$ cat config.mk
export PLATFORM = asap7
export DESIGN_NAME = nb_rr_arbiter_flat
export DESIGN_NICKNAME = d
export VERILOG_FILES = /design/src/rtl/nb_rr_arbiter_if.sv /design/src/rtl/nb_rr_arbiter.sv /design/src/flat_wrapper.sv
export SDC_FILE = /design/constraint.sdc
export NUM_CORES = 1
export LEC_CHECK = 0
export ABC_AREA = 0
export ABC_CLOCK_PERIOD_IN_PS = 1100
export BUFFER_PORTS_ARGS = -buffer_cell BUFx2_ASAP7_75t_R
export CORE_MARGIN = 2.5
export CORE_UTILIZATION = 55
export CORNER = WC
export CTS_CLUSTER_SIZE = 10
export DETAILED_ROUTE_END_ITERATION = 16
export PLACE_DENSITY = 0.93
export SYNTH_ARGS = -nofsm -noshare
export SYNTH_HDL_FRONTEND = slang
export SYNTH_SLANG_ARGS = --single-unit
$ cat constraint.sdc
# times in ps, capacitances in fF
create_clock -name clk -period 1100 [get_ports clk]
set_input_delay 110 -clock clk [delete_from_list [all_inputs] [get_ports clk]]
set_output_delay 110 -clock clk [all_outputs]
set_load 2 [all_outputs]
$ cat src/rtl/nb_rr_arbiter_if.sv
// One native-bus port: a write channel and a read channel, each a level
// request held until a one-cycle ack. The requester side uses "master",
// the responder side uses "slave".
interface nb_rr_arbiter_if #(
   parameter int ADDR_W = 8,
   parameter int DATA_W = 8
) ();
   logic              write_req;
   logic [ADDR_W-1:0] write_addr;
   logic [DATA_W-1:0] write_data;
   logic              write_ack;
   logic              read_req;
   logic [ADDR_W-1:0] read_addr;
   logic [DATA_W-1:0] read_data;
   logic              read_ack;

   modport master (
      output write_req, write_addr, write_data, read_req, read_addr,
      input  write_ack, read_data, read_ack
   );

   modport slave (
      input  write_req, write_addr, write_data, read_req, read_addr,
      output write_ack, read_data, read_ack
   );
endinterface

$ cat src/rtl/nb_rr_arbiter.sv
// Two-master round-robin arbiter in front of apb_converter. One transfer
// outstanding at a time, write beats read within a master, and a watchdog
// that force-completes a hung transfer with an error pulse.
//
// state | meaning
// ------+--------------------------------------------------------------
// IDLE  | no transfer; pick a master and latch its request
// ISSUE | downstream req held; wait for matching ack or watchdog expiry
// RESP  | one-cycle ack (and err on timeout) to the served master
// DRAIN | wait for a level downstream ack to fall before the next grant
module nb_rr_arbiter #(
   parameter int ADDR_W         = 8,
   parameter int DATA_W         = 8,
   parameter int TIMEOUT_CYCLES = 64
) (
   input  logic            clk,
   input  logic            resetn,
   nb_rr_arbiter_if.slave  m0,
   nb_rr_arbiter_if.slave  m1,
   nb_rr_arbiter_if.master dn,
   output logic            m0_err,
   output logic            m1_err
);

   localparam int WDOG_W = (TIMEOUT_CYCLES > 1) ? $clog2(TIMEOUT_CYCLES) : 1;
   localparam logic [WDOG_W-1:0] WDOG_LOAD =
      WDOG_W'((TIMEOUT_CYCLES > 0) ? TIMEOUT_CYCLES - 1 : 0);
   localparam bit WDOG_EN = (TIMEOUT_CYCLES != 0);

   typedef enum logic [1:0] {S_IDLE, S_ISSUE, S_RESP, S_DRAIN} state_t;

   state_t            state;
   logic              last_gnt;
   logic              cur_id;
   logic              cur_wr;
   logic              mask_vld;
   logic              mask_id;
   logic [WDOG_W-1:0] wdog;

   logic              elig0, elig1, gnt, gnt_vld, g_wr;
   logic              ack_match, wdog_tc, timed_out;
   logic [ADDR_W-1:0] g_waddr, g_raddr;
   logic [DATA_W-1:0] g_wdata, rsp_data;

   // Grant selection, completion detect and the watchdog terminal count.
   always_comb begin
      elig0   = (m0.write_req | m0.read_req) & ~(mask_vld & ~mask_id);
      elig1   = (m1.write_req | m1.read_req) & ~(mask_vld &  mask_id);
      gnt_vld = elig0 | elig1;
      // Both eligible: the one not served last. Otherwise whichever asks.
      gnt     = (elig0 & elig1) ? ~last_gnt : ~elig0;
      g_wr    = gnt ? m1.write_req  : m0.write_req;
      g_waddr = gnt ? m1.write_addr : m0.write_addr;
      g_wdata = gnt ? m1.write_data : m0.write_data;
      g_raddr = gnt ? m1.read_addr  : m0.read_addr;
      ack_match = cur_wr ? dn.write_ack : dn.read_ack;
      wdog_tc   = WDOG_EN && (wdog == '0);
      // An ack arriving on the expiry cycle still counts as a clean finish.
      timed_out = ~ack_match & wdog_tc;
      rsp_data  = ack_match ? dn.read_data : '1;
   end

   // Sequencer with registered downstream requests and upstream responses.
   always_ff @(posedge clk) begin
      if (!resetn) begin
         state         <= S_IDLE;
         last_gnt      <= 1'b1;
         cur_id        <= 1'b0;
         cur_wr        <= 1'b0;
         mask_vld      <= 1'b0;
         mask_id       <= 1'b0;
         wdog          <= '0;
         dn.write_req  <= 1'b0;
         dn.write_addr <= '0;
         dn.write_data <= '0;
         dn.read_req   <= 1'b0;
         dn.read_addr  <= '0;
         m0.write_ack  <= 1'b0;
         m0.read_ack   <= 1'b0;
         m0.read_data  <= '0;
         m1.write_ack  <= 1'b0;
         m1.read_ack   <= 1'b0;
         m1.read_data  <= '0;
         m0_err        <= 1'b0;
         m1_err        <= 1'b0;
      end else begin
         m0.write_ack <= 1'b0;
         m0.read_ack  <= 1'b0;
         m1.write_ack <= 1'b0;
         m1.read_ack  <= 1'b0;
         m0_err       <= 1'b0;
         m1_err       <= 1'b0;
         mask_vld     <= 1'b0;
         case (state)
            S_IDLE: begin
               if (gnt_vld) begin
                  cur_id       <= gnt;
                  cur_wr       <= g_wr;
                  last_gnt     <= gnt;
                  dn.write_req <= g_wr;
                  dn.read_req  <= ~g_wr;
                  if (g_wr) begin
                     dn.write_addr <= g_waddr;
                     dn.write_data <= g_wdata;
                  end else begin
                     dn.read_addr  <= g_raddr;
                  end
                  wdog  <= WDOG_LOAD;
                  state <= S_ISSUE;
               end
            end
            S_ISSUE: begin
               if (ack_match || wdog_tc) begin
                  dn.write_req <= 1'b0;
                  dn.read_req  <= 1'b0;
                  if (cur_id) begin
                     m1.write_ack <= cur_wr;
                     m1.read_ack  <= ~cur_wr;
                     m1_err       <= timed_out;
                     if (!cur_wr) m1.read_data <= rsp_data;
                  end else begin
                     m0.write_ack <= cur_wr;
                     m0.read_ack  <= ~cur_wr;
                     m0_err       <= timed_out;
                     if (!cur_wr) m0.read_data <= rsp_data;
                  end
                  state <= S_RESP;
               end else begin
                  wdog <= wdog - 1'b1;
               end
            end
            S_RESP: begin
               if (dn.write_ack || dn.read_ack) begin
                  state <= S_DRAIN;
               end else begin
                  // The served master may still show its request this cycle.
                  mask_vld <= 1'b1;
                  mask_id  <= cur_id;
                  state    <= S_IDLE;
               end
            end
            S_DRAIN: begin
               if (!dn.write_ack && !dn.read_ack) state <= S_IDLE;
            end
            default: state <= S_IDLE;
         endcase
      end
   end

endmodule

$ cat src/flat_wrapper.sv
// flat-port wrapper written by rule: the top's interface ports become plain ports
module nb_rr_arbiter_flat 
#(
   parameter int ADDR_W         = 8,
   parameter int DATA_W         = 8,
   parameter int TIMEOUT_CYCLES = 64
)
  (clk, resetn, m0_err, m1_err, m0_write_req, m0_write_addr, m0_write_data, m0_read_req, m0_read_addr, m0_write_ack, m0_read_data, m0_read_ack, m1_write_req, m1_write_addr, m1_write_data, m1_read_req, m1_read_addr, m1_write_ack, m1_read_data, m1_read_ack, dn_write_req, dn_write_addr, dn_write_data, dn_read_req, dn_read_addr, dn_write_ack, dn_read_data, dn_read_ack);
  nb_rr_arbiter_if #(.ADDR_W(ADDR_W), .DATA_W(DATA_W)) m0_i ();
  nb_rr_arbiter_if #(.ADDR_W(ADDR_W), .DATA_W(DATA_W)) m1_i ();
  nb_rr_arbiter_if #(.ADDR_W(ADDR_W), .DATA_W(DATA_W)) dn_i ();
  input  logic clk;
  input  logic resetn;
  output logic m0_err;
  output logic m1_err;
  input wire logic [$bits(m0_i.write_req)-1:0] m0_write_req;
  input wire logic [$bits(m0_i.write_addr)-1:0] m0_write_addr;
  input wire logic [$bits(m0_i.write_data)-1:0] m0_write_data;
  input wire logic [$bits(m0_i.read_req)-1:0] m0_read_req;
  input wire logic [$bits(m0_i.read_addr)-1:0] m0_read_addr;
  output wire logic [$bits(m0_i.write_ack)-1:0] m0_write_ack;
  output wire logic [$bits(m0_i.read_data)-1:0] m0_read_data;
  output wire logic [$bits(m0_i.read_ack)-1:0] m0_read_ack;
  input wire logic [$bits(m1_i.write_req)-1:0] m1_write_req;
  input wire logic [$bits(m1_i.write_addr)-1:0] m1_write_addr;
  input wire logic [$bits(m1_i.write_data)-1:0] m1_write_data;
  input wire logic [$bits(m1_i.read_req)-1:0] m1_read_req;
  input wire logic [$bits(m1_i.read_addr)-1:0] m1_read_addr;
  output wire logic [$bits(m1_i.write_ack)-1:0] m1_write_ack;
  output wire logic [$bits(m1_i.read_data)-1:0] m1_read_data;
  output wire logic [$bits(m1_i.read_ack)-1:0] m1_read_ack;
  output wire logic [$bits(dn_i.write_req)-1:0] dn_write_req;
  output wire logic [$bits(dn_i.write_addr)-1:0] dn_write_addr;
  output wire logic [$bits(dn_i.write_data)-1:0] dn_write_data;
  output wire logic [$bits(dn_i.read_req)-1:0] dn_read_req;
  output wire logic [$bits(dn_i.read_addr)-1:0] dn_read_addr;
  input wire logic [$bits(dn_i.write_ack)-1:0] dn_write_ack;
  input wire logic [$bits(dn_i.read_data)-1:0] dn_read_data;
  input wire logic [$bits(dn_i.read_ack)-1:0] dn_read_ack;
  assign m0_i.write_req = m0_write_req;
  assign m0_i.write_addr = m0_write_addr;
  assign m0_i.write_data = m0_write_data;
  assign m0_i.read_req = m0_read_req;
  assign m0_i.read_addr = m0_read_addr;
  assign m0_write_ack = m0_i.write_ack;
  assign m0_read_data = m0_i.read_data;
  assign m0_read_ack = m0_i.read_ack;
  assign m1_i.write_req = m1_write_req;
  assign m1_i.write_addr = m1_write_addr;
  assign m1_i.write_data = m1_write_data;
  assign m1_i.read_req = m1_read_req;
  assign m1_i.read_addr = m1_read_addr;
  assign m1_write_ack = m1_i.write_ack;
  assign m1_read_data = m1_i.read_data;
  assign m1_read_ack = m1_i.read_ack;
  assign dn_write_req = dn_i.write_req;
  assign dn_write_addr = dn_i.write_addr;
  assign dn_write_data = dn_i.write_data;
  assign dn_read_req = dn_i.read_req;
  assign dn_read_addr = dn_i.read_addr;
  assign dn_i.write_ack = dn_write_ack;
  assign dn_i.read_data = dn_read_data;
  assign dn_i.read_ack = dn_read_ack;
  nb_rr_arbiter #(.ADDR_W(ADDR_W), .DATA_W(DATA_W), .TIMEOUT_CYCLES(TIMEOUT_CYCLES)) u_core (.clk(clk), .resetn(resetn), .m0(m0_i), .m1(m1_i), .dn(dn_i), .m0_err(m0_err), .m1_err(m1_err));
endmodule
$ cat asap7_excerpts/config.mk
# Some lines of asap7/config.mk
# A value set with ?= is a default, which the design's own settings replace.
export DONT_USE_CELLS          = *x1p*_ASAP7* *xp*_ASAP7*
export DONT_USE_CELLS          += SDF* ICG*
export PLACE_DENSITY ?= 0.60
export MIN_ROUTING_LAYER       ?= M2
export MIN_CLK_ROUTING_LAYER   ?= M4
export MAX_ROUTING_LAYER       ?= M7
$ cat asap7_excerpts/tech.lef
# Some lines of asap7/lef/asap7_tech_1x_201209.lef
LAYER M2
  TYPE ROUTING ;
  DIRECTION HORIZONTAL ;
  WIDTH 0.018 ;
  PITCH 0.045 0.036 ;
END M2
LAYER M3
  TYPE ROUTING ;
  DIRECTION VERTICAL ;
  PITCH 0.036 ;
  WIDTH 0.018 ;
END M3
LAYER M4
  TYPE ROUTING ;
  DIRECTION HORIZONTAL ;
  PITCH 0.048 ;
  WIDTH 0.024 ;
END M4
LAYER M5
  TYPE ROUTING ;
  DIRECTION VERTICAL ;
  PITCH 0.048 ;
  WIDTH 0.024 ;
END M5
LAYER M6
  TYPE ROUTING ;
  DIRECTION HORIZONTAL ;
  PITCH 0.064 ;
  WIDTH 0.032 ;
END M6
LAYER M7
  TYPE ROUTING ;
  DIRECTION VERTICAL ;
  PITCH 0.064 ;
  WIDTH 0.032 ;
  TYPE ROUTING ;
  DIRECTION VERTICAL ;
END M7
# Some lines of asap7/lef/asap7sc7p5t_28_R_1x_220121a.lef
SITE asap7sc7p5t
  CLASS CORE ;
  SIZE 0.054 BY 0.270 ;
END asap7sc7p5t
$ cat asap7_excerpts/setRC.tcl
# Some lines of asap7/setRC.tcl
# Resistance in kohm and capacitance in fF, per um of wire. Final timing uses extracted values instead.
set_layer_rc -layer M2 -resistance 4.62311E-02 -capacitance 1.84542E-01
set_layer_rc -layer M3 -resistance 3.63251E-02 -capacitance 1.53955E-01
set_layer_rc -layer M4 -resistance 2.03083E-02 -capacitance 1.89434E-01
set_layer_rc -layer M5 -resistance 1.93005E-02 -capacitance 1.71593E-01
set_layer_rc -layer M6 -resistance 1.18619E-02 -capacitance 1.76146E-01
set_layer_rc -layer M7 -resistance 1.25311E-02 -capacitance 1.47030E-01
set_wire_rc -signal -resistance 3.23151E-02 -capacitance 1.73323E-01
set_wire_rc -clock -resistance 5.13971E-02 -capacitance 1.44549E-01
$ cat asap7_excerpts/cells.lib
/* Excerpt of the cell library that the flow read, with its values unchanged. It holds, for a
   selection of cell families, the type with the most instances after synthesis (run 1). Some cells
   of the worst setup path after layout (run 1) are included. Delay tables are given for some arcs
   of that path. Where several tables fit an arc's edges, the slowest sets its delay; tables that
   set no delay on this path are left out. The other tables are samples, cut to their first index
   points. All files have the units and conditions of the first. Everything else is left out. */
/* asap7/lib/NLDM/asap7sc7p5t_AO_RVT_SS_nldm_211120.lib.gz */
library (asap7sc7p5t_AO_RVT_SS_nldm_211120) {
  delay_model : table_lookup;
  capacitive_load_unit (1,ff);
  leakage_power_unit : "1pW";
  time_unit : "1ps";
  voltage_unit : "1V";
  input_threshold_pct_fall : 50;
  input_threshold_pct_rise : 50;
  nom_temperature : 100;
  nom_voltage : 0.63;
  output_threshold_pct_fall : 50;
  output_threshold_pct_rise : 50;
  slew_lower_threshold_pct_fall : 10;
  slew_lower_threshold_pct_rise : 10;
  slew_upper_threshold_pct_fall : 90;
  slew_upper_threshold_pct_rise : 90;
  operating_conditions (PVT_0P63V_100C) {
    process : 1;
    temperature : 100;
    voltage : 0.63;
  }
  lu_table_template (delay_template_7x7_x1) {
    variable_1 : input_net_transition;
    variable_2 : total_output_net_capacitance;
  }
  cell (AOI22x1_ASAP7_75t_R) {
    area : 0.1458;
    pin (Y) {
      direction : output;
      function : "(!A1 * !B1) + (!A1 * !B2) + (!A2 * !B1) + (!A2 * !B2)";
      max_capacitance : 46.08;
      timing () {
        related_pin : "B2";
        timing_sense : negative_unate;
        timing_type : combinational;
        when : "(!A1 * !A2 * B1)";
        cell_fall (delay_template_7x7_x1) {
          index_1 ("5, 10, 20, 40, 80, 160, 320");
          index_2 ("0.72, 1.44, 2.88, 5.76, 11.52, 23.04, 46.08");
          values ( \
            "12.8866, 16.0942, 22.456, 35.0724, 60.2272, 110.425, 210.791", \
            "14.4799, 17.7584, 24.1039, 36.7503, 61.8377, 112.025, 212.389", \
            "17.8671, 21.0837, 27.4474, 40.0835, 65.2602, 115.421, 215.602", \
            "23.4582, 27.5581, 34.5054, 47.0623, 72.0543, 122.043, 222.447", \
            "31.0895, 36.734, 46.0093, 60.9988, 86.4212, 135.941, 236.2", \
            "41.3706, 49.1111, 61.7255, 81.9005, 113.542, 164.643, 264.845", \
            "55.9624, 66.0231, 82.6533, 110.054, 153.136, 218.154, 320.116" \
          );
        }
      }
    }
    pin (A1) {
      direction : input;
      capacitance : 0.987656;
    }
    pin (A2) {
      direction : input;
      capacitance : 1.12209;
    }
    pin (B1) {
      direction : input;
      capacitance : 0.901128;
    }
    pin (B2) {
      direction : input;
      capacitance : 1.03835;
    }
  }
}
/* asap7/lib/NLDM/asap7sc7p5t_INVBUF_RVT_SS_nldm_220122.lib.gz */
library (asap7sc7p5t_INVBUF_RVT_SS_nldm_211120) {
  lu_table_template (delay_template_7x7_x1) {
    variable_1 : input_net_transition;
    variable_2 : total_output_net_capacitance;
  }
  cell (BUFx2_ASAP7_75t_R) {
    area : 0.0729;
    leakage_power () {
      value : 1885.9;
    }
    pin (Y) {
      direction : output;
      function : "A";
      max_capacitance : 92.16;
      timing () {
        related_pin : "A";
        timing_sense : positive_unate;
        timing_type : combinational;
        cell_fall (delay_template_7x7_x1) {
          index_1 ("5, 10, 20, 40, 80, 160, 320");
          index_2 ("1.44, 2.88, 5.76, 11.52, 23.04, 46.08, 92.16");
          values ( \
            "27.6902, 32.3373, 40.2369, 54.6986, 82.7959, 138.678, 250.223", \
            "29.3422, 33.9744, 41.8852, 56.3616, 84.4575, 140.361, 251.908", \
            "32.9584, 37.607, 45.5072, 60.0092, 88.1342, 144.035, 255.588", \
            "39.9892, 44.6455, 52.5143, 66.8659, 94.9252, 150.788, 262.339", \
            "51.0861, 56.051, 64.2226, 78.8034, 106.827, 162.144, 273.686", \
            "65.5947, 71.0918, 79.6918, 94.6481, 122.853, 178.479, 288.892", \
            "84.2326, 90.3932, 99.7744, 115.247, 143.56, 199.475, 310.949" \
          );
        }
      }
    }
    pin (A) {
      direction : input;
      capacitance : 0.5065;
    }
  }
  cell (INVx1_ASAP7_75t_R) {
    area : 0.04374;
    leakage_power () {
      value : 707.158;
    }
    pin (Y) {
      direction : output;
      function : "!A";
      max_capacitance : 46.08;
    }
    pin (A) {
      direction : input;
      capacitance : 0.578766;
    }
  }
}
/* asap7/lib/NLDM/asap7sc7p5t_OA_RVT_SS_nldm_211120.lib.gz */
library (asap7sc7p5t_OA_RVT_SS_nldm_211120) {
  cell (OA211x2_ASAP7_75t_R) {
    area : 0.11664;
    leakage_power () {
      value : 2244.72;
    }
    pin (Y) {
      direction : output;
      function : "(A1 * B * C) + (A2 * B * C)";
      max_capacitance : 92.16;
    }
    pin (A1) {
      direction : input;
      capacitance : 0.452518;
    }
    pin (A2) {
      direction : input;
      capacitance : 0.481403;
    }
    pin (B) {
      direction : input;
      capacitance : 0.364942;
    }
    pin (C) {
      direction : input;
      capacitance : 0.375156;
    }
  }
}
/* asap7/lib/NLDM/asap7sc7p5t_SEQ_RVT_SS_nldm_220123.lib */
library (asap7sc7p5t_SEQ_RVT_SS_nldm_220123) {
  power_lut_template (passive_power_template_7x1) {
    variable_1 : input_transition_time;
  }
  cell (DFFHQNx1_ASAP7_75t_R) {
    area : 0.2916;
    leakage_power () {
      value : 3148.24;
    }
    pin (QN) {
      direction : output;
      function : "IQN";
      max_capacitance : 46.08;
    }
    pin (CLK) {
      direction : input;
      capacitance : 0.446638;
      internal_power () {
        when : "(!D * !QN)";
        fall_power (passive_power_template_7x1) {
          index_1 ("5, 10, 20");
          values ( \
            "0.451302, 0.449199, 0.445102" \
          );
        }
      }
    }
    pin (D) {
      direction : input;
      capacitance : 0.524726;
    }
    ff (IQN,IQNN) {
      clocked_on : "CLK";
      next_state : "!D";
    }
  }
}
The excerpt's cells in the synthesized netlist (run 1)
{"cell_type": "INVx1", "count": 65, "area_um2": 2.843}
{"cell_type": "DFFHQNx1", "count": 61, "area_um2": 17.788}
{"cell_type": "BUFx2", "count": 40, "area_um2": 2.916}
{"cell_type": "OA211x2", "count": 39, "area_um2": 4.549}
{"cell_type": "AOI22x1", "count": 2, "area_um2": 0.292}
{"cell_type": "other types (21)", "count": 198, "area_um2": 18.925}
{"cell_type": "all cells", "count": 405, "area_um2": 47.312}

Slew, load and delay along the final worst setup path (run 1)
Extracted parasitics: loads include the wires, and delays are computed at the effective capacitance, not at the whole load.
{"block": "layout_path_start", "path_type": "register to register", "launch_clock_arrival_ps": 91.2}
{"cell_type": "DFFHQNx1", "pins": "CLK to QN", "edge_in_out": "rise to fall", "input_wire_delay_ps": 0.0, "input_slew_ps": 45.5, "output_load_fF": 3.18, "arc_delay_ps": 105.9, "t_out_ps": 197.1}
{"cell_type": "OA211x2", "pins": "B to Y", "edge_in_out": "fall to fall", "input_wire_delay_ps": 0.3, "input_slew_ps": 58.4, "output_load_fF": 1.56, "arc_delay_ps": 72.1, "t_out_ps": 269.4}
{"cell_type": "AOI211x1", "pins": "C to Y", "edge_in_out": "fall to rise", "input_wire_delay_ps": 0.1, "input_slew_ps": 24.7, "output_load_fF": 0.59, "arc_delay_ps": 21.9, "t_out_ps": 291.4}
{"cell_type": "BUFx2", "pins": "A to Y", "edge_in_out": "rise to rise", "input_wire_delay_ps": 0.0, "input_slew_ps": 32.7, "output_load_fF": 18.16, "arc_delay_ps": 87.9, "t_out_ps": 379.3}
{"cell_type": "AOI22x1", "pins": "B2 to Y", "edge_in_out": "rise to fall", "input_wire_delay_ps": 0.6, "input_slew_ps": 140.7, "output_load_fF": 0.79, "arc_delay_ps": 39.6, "t_out_ps": 419.5}
{"cell_type": "BUFx2", "pins": "A to Y", "edge_in_out": "fall to fall", "input_wire_delay_ps": 0.1, "input_slew_ps": 46.4, "output_load_fF": 26.09, "arc_delay_ps": 100.3, "t_out_ps": 519.8}
{"cell_type": "NAND2x1", "pins": "B to Y", "edge_in_out": "fall to rise", "input_wire_delay_ps": 8.9, "input_slew_ps": 150.5, "output_load_fF": 0.52, "arc_delay_ps": 36.9, "t_out_ps": 565.6}
{"cell_type": "OA211x2", "pins": "B to Y", "edge_in_out": "rise to rise", "input_wire_delay_ps": 0.0, "input_slew_ps": 42.6, "output_load_fF": 0.59, "arc_delay_ps": 44.8, "t_out_ps": 610.5}
{"block": "layout_path_end", "arrival_ps": 610.5, "required_ps": 1171.1, "slack_ps": 560.6}

==> flow_metrics.env, run 1 <==
export IMPL_status="finished, final reports clean"
export IMPL_ys_warn_count=1
export IMPL_hold_viol_final=0
export IMPL_insertion_delay_ps=93
export IMPL_grt_overflow_total=0
export IMPL_clock_sinks=61
export IMPL_yosysUniqueCellTypes=26
export IMPL_final_max_slew_viol_count=0
export IMPL_critical_path_class="reg2reg"
export IMPL_cts_setup_buffers=0
export IMPL_hold_class="in2reg"
export IMPL_wl_per_cell_um=1.98
export IMPL_drtPass1Iterations=4
export IMPL_timing_fmax_mhz=1850
export IMPL_grt_first_pass_wirelength_um=1650
export IMPL_tns_ps=0
export IMPL_seq_area_frac_synth_pct=37.6
export IMPL_io_pins=112
export IMPL_p_leak_nw=676
export IMPL_via_count=3481
export IMPL_cts_path_max_buffers=2
export IMPL_rsz0062_at_grt="no"
export IMPL_fin_nets=540
export IMPL_rows=33
export IMPL_total_power_mw=0.180
export IMPL_syn2layout_area_growth_pct=15.5
export IMPL_die_h_um=14.3
export IMPL_cts_hold_buf=0
export IMPL_maxCapViolCount=0
export IMPL_end_kind="flip-flop"
export IMPL_grt_total_usage_pct=6.25
export IMPL_dr_first_iter_drc_count=75
export IMPL_diodes=0
export IMPL_period_share_pct=49.0
export IMPL_root_buffer="BUFx2"
export IMPL_grt_pass1_vias=3396
export IMPL_cts_resized=0
export IMPL_irDropWorstVdd_v=0.000992
export IMPL_gp_congestion=0.538
export IMPL_drc=0
export IMPL_wirelength_um=1080
export IMPL_synth_cells=405
export IMPL_fp_coreArea_um2=82.3
export IMPL_max_slew_worst_pin_slew_ps=215
export IMPL_stdcell_count=547
export IMPL_netlist_area_um2=47.3
export IMPL_drtAntennaViolNets=0
export IMPL_placed_area_um2=53.2
export IMPL_cts_tree="done"
export IMPL_port_buffer_count=111
export IMPL_vias_per_cell=6.36
export IMPL_synthSimpleGateAreaFrac_pct=24.1
export IMPL_synth_fp_nets=469
export IMPL_synth_comb_area_leader="simple AND/OR/NAND/NOR gates"
export IMPL_htreeDepth=3
export IMPL_cts_made_buffers=9
export IMPL_slew_headroom_pct=32.7
export IMPL_crit_path_start_kind="flip-flop"
export IMPL_crit_fanout=33
export IMPL_powerDensity_nw_per_um2=3290
export IMPL_grt_max_degree=43
export IMPL_cp_required_ps=1171
export IMPL_setup_viol=0
export IMPL_synth_adder_area_share_pct=0
export IMPL_synth_compound_area_share_pct=23.0
export IMPL_clk_pin_slew_ps=50
export IMPL_die_w_um=14.3
export IMPL_fin_skew_ps=8.55
export IMPL_layout_drive_gt1_share_pct=50.5
export IMPL_period_needed_ps=539
export IMPL_placed_cells=531
export IMPL_fillers=445
export IMPL_dp_hpwl_um=869
export IMPL_ys_seq_elements=61
export IMPL_initial_core_util_pct=57.5
export IMPL_final_cell_area_um2=54.6
export IMPL_synth_xor_xnor_area_share_pct=0
export IMPL_avgSynthCellArea_um2=0.117
export IMPL_die_area_um2=204
export IMPL_arrival_ps=611
## logic make-up after synthesis
| group | Yosys count |
|---|---|
| AOI/OAI and AO/OA | 97 |
| and+or+nand+nor | 128 |
| buffers and inverters | 119 |
| DFF | 61 |
## cells in the final DEF, fill, tap and decap left out, types with 12 or more instances in the layout
master / netlist / routed
AND2x2: 39 / 39
OR2x2: 19 / 19
NAND2x1: 35 / 35
NOR2x1: 12 / 12
BUFx2: 40 / 123
AO21x1: 29 / 29
DFFHQNx1: 61 / 61
OA21x2: 13 / 13
OA211x2: 39 / 39
INVx1: 65 / 65
## per-stage QoR
| stage | utilization (%) | hold slack, ps | setup slack, ps |
|---|---|---|---|
| 2_1_floorplan | - | 100 | 638 |
| 3_3_place_gp | 64.6 | 95.2 | 551 |
| 3_5_place_dp | 64.6 | 95.2 | 536 |
| 4_1_cts | 66.4 | 68.1 | 562 |
| 5_1_grt | 66.4 | 67.2 | 539 |
| 6_report | 66.4 | 68.1 | 561 |
## synth_stat cells (all sizes together)
library cell	n	share of area (%)
OR2	19	3.5
AO32	3	0.74
OA21	13	2.8
NAND2	35	6.5
AND5	2	0.49
AOI211	3	1.1
AND4	7	1.5
AO22	2	0.55
NOR2	12	2.2
OR5	1	0.25
AO21	29	5.4
AND2	39	7.2
AO221	1	0.31
OR4	2	0.43
OA211	39	9.6
INV	65	6.0
OA31	2	0.92
OR3	2	0.37
AOI22	2	0.62
AND3	9	1.7
BUF	54	9.2
AOI21	2	0.49
DFFHQN	61	38
OA221	1	0.49
## registers in the layout, summed over array words and instances (netlist names), 2 cells and up
register,cells
u_core.dn.read_addr,8
u_core.dn.write_addr,8
u_core.dn.write_data,8
u_core.m0.read_data,8
u_core.m1.read_data,8
u_core.wdog,6
u_core.state,2
## critical path: stages, from the launching register on
cell and delay (ps):
DFFHQNx1 106, OA211x2 72, AOI211x1 22, BUFx2 88, AOI22x1 40, BUFx2 100, NAND2x1 37, OA211x2 45
## where the power goes
part           internal [mW]  total [mW]  switching, mW
sequential            0.0684      0.0770        0.00838
combinational         0.0350      0.0689         0.0334
clock                 0.0151      0.0338         0.0187
## area by class of cell
cell class,instances,area (um^2),area share [%]
multi-input combinational,225,22.3,40.8
sequential,61,17.8,32.6
timing repair buffer,114,8.31,15.2
inverter,65,2.84,5.20
tap,66,1.92,3.52
clock buffer,14,1.33,2.43
clock inverter,2,0.146,0.267
## layer usage
| layer | vias up | track usage (%) | wire length (um) |
|---|---|---|---|
| M1 | 1434 | - | - |
| M2 | 1730 | 11.0 | 355 |
| M3 | 229 | 11.8 | 487 |
| M4 | 88 | 3.64 | 125 |
| M5 | 0 | 4.46 | 114 |
| M6 | 0 | 0 | 0 |
| M7 | - | 0 | 0 |
## final timing paths
kind	startpoint	to	slack (ps)	cells after the start
worst min-delay path	resetn	u_core.last_gnt$_SDFFE_PN1P_	68	2
worst min register to register	u_core.dn.read_req$_SDFFE_PN0P_	u_core.dn.read_req$_SDFFE_PN0P_	94	2
worst max register to register	u_core.mask_vld$_SDFF_PN0_	u_core.dn.write_data[7]$_SDFFE_PN0P_	561	7
worst max-delay path	u_core.mask_vld$_SDFF_PN0_	u_core.dn.write_data[7]$_SDFFE_PN0P_	561	7
(Power assumes the default switching activity.)
==> run 2, diff against run 1 <==
Settings changed: ABC_AREA 0 to 1, ABC_CLOCK_PERIOD_IN_PS 1100 to 470, CORE_UTILIZATION 55 to 49, PLACE_DENSITY 0.93 to 0.86.
Clock period 1100 ps to 470 ps, I/O delays scaled along.
==> run 2 against run 1 <==
Effect of this change:
- synthesized cell count increased by 8.6%
- critical path type unchanged
- largest power group is now combinational cells
- clock power grew to 3.4 times the previous value
- cell count increased by 21%
==> flow_metrics.env, run 2 <==
export IMPL_slowest_stage="DFFHQNx1"
export IMPL_dp_hpwl_um=989
export IMPL_fin_ws_ps=18.3
export IMPL_placed_area_um2=64.2
export IMPL_setup_viol=0
export IMPL_hp_start="m1_read_addr[7]"
export IMPL_rsz0062_at_grt="no"
export IMPL_slew_headroom_pct=29.9
export IMPL_netlist_area_um2=55.0
export IMPL_htreeDepth=3
export IMPL_crit_chain="NAND2x2 > NOR2x2 > NAND2x2 > NAND2x1 > NAND2x1 > BUFx5 > NOR2x1 > AND2x2"
export IMPL_yosys_area_top_type="DFFHQNx1"
export IMPL_clk_pin_slew_ps=51
export IMPL_via_count=3942
export IMPL_cp_required_ps=565
export IMPL_clockPowerShare_pct=25.2
export IMPL_synthArstFlopShare_pct=0
export IMPL_grt_overflow_total=0
export IMPL_crit_fanout=17
export IMPL_vias_per_cell=5.97
export IMPL_setup_worst_path_start="u_core.wdog[1]$_SDFFE_PN0P_"
export IMPL_ys_seq_elements=61
export IMPL_p_leak_nw=792
export IMPL_place_ws_ps=21.4
export IMPL_critPathMaxStageDelay_ps=109
export IMPL_end_kind="flip-flop"
export IMPL_final_core_util_pct=63.3
export IMPL_ys_warn_count=1
export IMPL_initial_core_util_pct=50.9
export IMPL_p_seq_share_pct=34.5
export IMPL_die_area_um2=243
export IMPL_timing_fmax_mhz=2210
export IMPL_synthFlopType="DFFHQNx1"
export IMPL_wl_per_cell_um=1.82
export IMPL_irDropWorstVdd_v=0.00263
export IMPL_insertion_delay_ps=95
export IMPL_die_w_um=15.6
export IMPL_placed_cells=618
export IMPL_seq_area_frac_synth_pct=32.4
export IMPL_io_pins=112
export IMPL_diodes=0
export IMPL_p_comb_share_pct=40.3
export IMPL_avgSynthCellArea_um2=0.125
export IMPL_cts_path_max_buffers=2
export IMPL_ys_top_cells_by_count="OAI21x1 (92), INVx1 (91), DFFHQNx1 (61)"
export IMPL_fp_coreArea_um2=108
export IMPL_final_max_slew_viol_count=0
export IMPL_final_common_cell="BUFx2"
export IMPL_tns_ps=0
export IMPL_r2r_start="u_core.wdog[1]$_SDFFE_PN0P_"
export IMPL_syn2layout_area_growth_pct=24.5
export IMPL_cp_top_family="simple AND/OR/NAND/NOR gates"
export IMPL_fin_nets=643
export IMPL_stdcell_count=660
export IMPL_layout_drive_gt1_share_pct=42.6
export IMPL_fin_skew_ps=8.97
export IMPL_critPathBufInv=1
export IMPL_hold_viol_final=0
export IMPL_wirelength_um=1200
export IMPL_root_buffer="BUFx2"
export IMPL_port_buffer_count=111
export IMPL_critical_path_class="reg2reg"
export IMPL_crit_path_start_kind="flip-flop"
export IMPL_clock_sinks=61
export IMPL_internal_power_mw=0.298
export IMPL_gp_congestion=0.529
export IMPL_maxCapViolCount=0
export IMPL_hold_class="in2reg"
export IMPL_m4WireLength_um=85
export IMPL_dr_wl_m3_um=565
export IMPL_wl_m2_um=399
export IMPL_p_sw_mw=0.162
export IMPL_period_share_pct=96.1
export IMPL_final_cell_area_um2=68.4
export IMPL_period_needed_ps=452
export IMPL_grt_max_degree=33
export IMPL_synth_fp_nets=504
export IMPL_powerDensity_nw_per_um2=6740
export IMPL_cts_made_buffers=9
export IMPL_drtAntennaViolNets=0
export IMPL_synth_cells=440
export IMPL_drtPass1Iterations=2
export IMPL_grt_first_pass_wirelength_um=1860
export IMPL_layout_common_cells="BUFx2 (154), OAI21x1 (92), INVx1 (90)"
export IMPL_netlist_area_leader_share_pct=32.4
export IMPL_die_h_um=15.6
export IMPL_cts_tree="done"
export IMPL_arrival_ps=546
export IMPL_max_slew_worst_pin_slew_ps=224
export IMPL_rows=38
export IMPL_status="finished, final reports clean"
export IMPL_yosys_top_cells_area="DFFHQNx1 (32%), OAI21x1 (20%), INVx1 (7.2%)"
export IMPL_synth_most_common_cell="OAI21x1"
export IMPL_grt_total_usage_pct=5.94
export IMPL_drc=0
export IMPL_yosysUniqueCellTypes=27
export IMPL_switching_share_pct=35.1
export IMPL_grt_pass1_vias=3829
export IMPL_dr_first_iter_drc_count=82
## run 2: cell count changes after synthesis, sizes merged, moves of 7 or more
cell / change
NAND2: -20
AO21: -21
OA211: -38
BUF: -30
AND2: -7
AOI21: +27
AND4: -7
OAI21: +92
INV: +29
NAND3: +20
OA21: -12
OR2: -11
NOR2: +26
## run 2: what timing repair did
action                                  CTS  global route
setup buffers                             0             1
endpoints found under the hold margin     1            21
hold buffers                              2            23
gates resized for setup                   0             0
endpoints found under the setup margin    0             2
## run 2: routing by layer
layer | part of all wire (%) | vias up | track usage, %
M4 | 7.1 | 94 | 2.06
M6 | 0 | 0 | 0
M2 | 33 | 1987 | 10.8
M5 | 12 | 4 | 5.33
M7 | 0 | - | 0
M1 | - | 1656 | -
M3 | 47 | 201 | 11.2
## run 2: final timing paths
check | end | slack, ps | depth (start not counted)
worst min register to register | u_core.wdog[2]$_SDFFE_PN0P_ | 87 | 1
worst min-delay path | u_core.dn.read_addr[7]$_SDFFE_PN0P_ | 6 | 5
worst max-delay path | u_core.m1.read_ack$_SDFF_PN0_ | 18 | 8
worst max register to register | u_core.m1.read_ack$_SDFF_PN0_ | 18 | 8
## run 2: cell type report
type	instances	area, um^2
flip-flops and latches	61	17.8
fillers	513	39.6
clock inverters	2	0.146
well taps	76	2.22
inverters	94	4.20
clock buffers	14	2.14
repair buffers	152	11.4
multi-input cells	261	30.5
## run 2: cells by family (layout without fill, tap and decap cells)
| group | Yosys count | in the layout | synth area share (%) |
|---|---|---|---|
| AND/OR/NAND/NOR | 122 | 122 | 25.9 |
| buffers and inverters | 118 | 262 | 12.1 |
| XOR/XNOR | 4 | 4 | 1.17 |
| AO/OA/AOI/OAI | 135 | 135 | 28.5 |
| flip-flops | 61 | 61 | 32.4 |
## run 2: worst reg2reg max path: stages (launching register included)
cell and delay (ps):
DFFHQNx1 109, NAND2x2 42, NOR2x2 32, NAND2x2 30, NAND2x1 25, NAND2x1 51
BUFx5 76, NOR2x1 40, AND2x2 49
## run 2: through the flow
step	hold WS, ps	total power [mW]
floorplan	71.2	0.316
global placement	85.5	0.345
detailed placement	89.3	0.348
CTS	0.486	0.461
global route	0.0544	0.478
finish	6.08	0.461
## run 2: power by group through the flow
stage          registers, mW  clock network (mW)  logic (mW)
2_1_floorplan          0.163                   0       0.153
5_1_grt                0.160               0.122       0.196
3_3_place_gp           0.164                   0       0.181
6_report               0.159               0.116       0.186
3_5_place_dp           0.165                   0       0.183
4_1_cts                0.159               0.117       0.184
==> run 3, diff against run 2 <==
Settings changed: CORE_MARGIN 2.5 to 1.
==> run 3 against run 2 <==
Effect of this change:
- first-iteration DRC count is 40% lower
- maximum frequency is 2.3% higher
- cell count is 2.4% lower
- combinational power is 3% lower
- utilization is 1.7 points lower
- via count is 0.79% lower
- sequential cell count stayed put
- non-clock buffer count is 16 lower
- register-to-register slack better by 10 ps
- worst setup slack better by 10 ps
- die area is 35% lower
- worst hold slack worse by 1.2 ps
==> flow_metrics.env, run 3 (synthesis gave the netlist of run 2 again) <==
export IMPL_port_buffer_count=111
export IMPL_crit_path_start_kind="flip-flop"
export IMPL_layout_common_cells="BUFx2 (140), OAI21x1 (92), INVx1 (90)"
export IMPL_dr_first_iter_drc_count=49
export IMPL_critPathMaxStageDelay_ps=105
export IMPL_timing_fmax_mhz=2260
export IMPL_stdcell_count=644
export IMPL_cp_required_ps=540
export IMPL_irDropWorstVdd_v=0.00265
export IMPL_grt_overflow_total=0
export IMPL_period_needed_ps=442
export IMPL_crit_fanout=24
export IMPL_drtPass1Iterations=2
export IMPL_diodes=0
export IMPL_htreeDepth=3
export IMPL_initial_core_util_pct=50.9
export IMPL_placed_cells=615
export IMPL_m4WireLength_um=63
export IMPL_total_power_mw=0.430
export IMPL_fp_coreArea_um2=108
export IMPL_period_share_pct=94.0
export IMPL_hold_viol_final=0
export IMPL_grt_first_pass_wirelength_um=1730
export IMPL_crit_chain="INVx2 > OAI22x1 > NAND2x2 > NAND2x2 > INVx3 > OAI21x1 > BUFx4f > OAI21x1 > NOR2x2"
export IMPL_hold_class="in2reg"
export IMPL_rsz0062_at_grt="no"
export IMPL_status="finished, final reports clean"
export IMPL_insertion_delay_ps=94
export IMPL_gp_congestion=0.532
export IMPL_die_w_um=12.6
export IMPL_layout_drive_gt1_share_pct=41.0
export IMPL_slew_headroom_pct=29.2
export IMPL_slowest_stage="DFFHQNx1"
export IMPL_cts_tree="done"
export IMPL_arrival_ps=511
export IMPL_cp_top_family="buffers and inverters"
export IMPL_wirelength_um=1000
export IMPL_fin_skew_ps=9.21
export IMPL_clock_sinks=61
export IMPL_io_pins=112
export IMPL_die_area_um2=159
export IMPL_critPathBufInv=3
export IMPL_dp_hpwl_um=822
export IMPL_cts_path_max_buffers=2
export IMPL_wl_m2_um=356
export IMPL_clk_pin_slew_ps=51
export IMPL_final_max_slew_viol_count=0
export IMPL_wl_per_cell_um=1.55
export IMPL_tns_ps=0
export IMPL_dr_wl_m3_um=499
export IMPL_root_buffer="BUFx2"
export IMPL_vias_per_cell=6.07
export IMPL_cts_made_buffers=9
export IMPL_end_kind="flip-flop"
export IMPL_max_slew_worst_pin_slew_ps=226
export IMPL_setup_viol=0
export IMPL_fillers=524
export IMPL_syn2layout_area_growth_pct=21.2
export IMPL_maxCapViolCount=0
export IMPL_powerDensity_nw_per_um2=6450
export IMPL_via_count=3911
export IMPL_p_leak_nw=760
export IMPL_fin_nets=627
export IMPL_grt_pass1_vias=3979
export IMPL_grt_max_degree=27
export IMPL_rows=38
export IMPL_die_h_um=12.6
export IMPL_drtAntennaViolNets=0
export IMPL_grt_total_usage_pct=8.02
export IMPL_critical_path_class="reg2reg"
export IMPL_drc=0
export IMPL_final_common_cell="BUFx2"
-- run 3: changes by cell type in the layout (fill, tap and decap cells not counted) --
cell | before | now
BUFx10 | 3 | 4
BUFx3 | 3 | 2
BUFx4f | 0 | 2
BUFx5 | 1 | 2
BUFx2 | 154 | 140
BUFx24 | 2 | 0
INVx3 | 4 | 3
BUFx6f | 3 | 1
-- run 3: final cells by class --
type	count	area [um^2]	area share, %
timing repair buffer	136	10.1	15.2
clock inverter	1	0.0729	0.109
inverter	94	4.20	6.30
tap	76	2.22	3.33
clock buffer	15	1.66	2.49
multi-input combinational	261	30.5	45.8
sequential	61	17.8	26.7
-- run 3: metrics by stage --
step	hold WS, ps	cell area [um^2]	util (%)	worst slack (ps)
detailed placement	88.7	63.9	59.2	26.7
floorplan	71.2	55.0	-	63.7
global placement	85.7	63.9	59.2	40.4
finish	4.90	66.6	61.7	28.4
global route	0.399	66.6	61.7	2.52
CTS	0.517	65.7	60.8	17.7
-- run 3: metal layers --
layer  part of all wire [%]  vias up  GRT usage (%)
M1                        -     1624              -
M2                       36     2001           16.9
M3                       50      200           15.8
M4                      6.3       86           1.73
M5                      8.1        0           4.94
M6                        0        0              0
M7                        0        -              0
-- run 3: worst paths after layout --
check | to | cells past startpoint | slack (ps) | from
worst max-delay path | u_core.dn.write_addr[7]$_SDFFE_PN0P_ | 9 | 28 | u_core.mask_id$_SDFFE_PN0P_
worst min-delay path | u_core.dn.write_data[6]$_SDFFE_PN0P_ | 5 | 5 | m1_write_data[6]
worst max register to register | u_core.dn.write_addr[7]$_SDFFE_PN0P_ | 9 | 28 | u_core.mask_id$_SDFFE_PN0P_
worst min register to register | u_core.wdog[2]$_SDFFE_PN0P_ | 1 | 87 | u_core.wdog[2]$_SDFFE_PN0P_
-- run 3: power breakdown --
group          switching (mW)  internal [mW]  total (mW)
registers              0.0113          0.148       0.160
clock network          0.0421         0.0481      0.0902
logic                   0.104         0.0753       0.180
-- run 3: worst register-to-register path, stage by stage, from the launching register on --
cell and delay [ps]:
DFFHQNx1 105, INVx2 22, OAI22x1 54, NAND2x2 31
NAND2x2 43, INVx3 28, OAI21x1 20, BUFx4f 60
OAI21x1 36, NOR2x2 19
-- run 3: repair_timing --
item,in CTS,in global routing
endpoints found under the hold margin,1,12
endpoints found under the setup margin,0,11
setup buffers,0,0
gates resized for setup,0,1
hold buffers,1,12
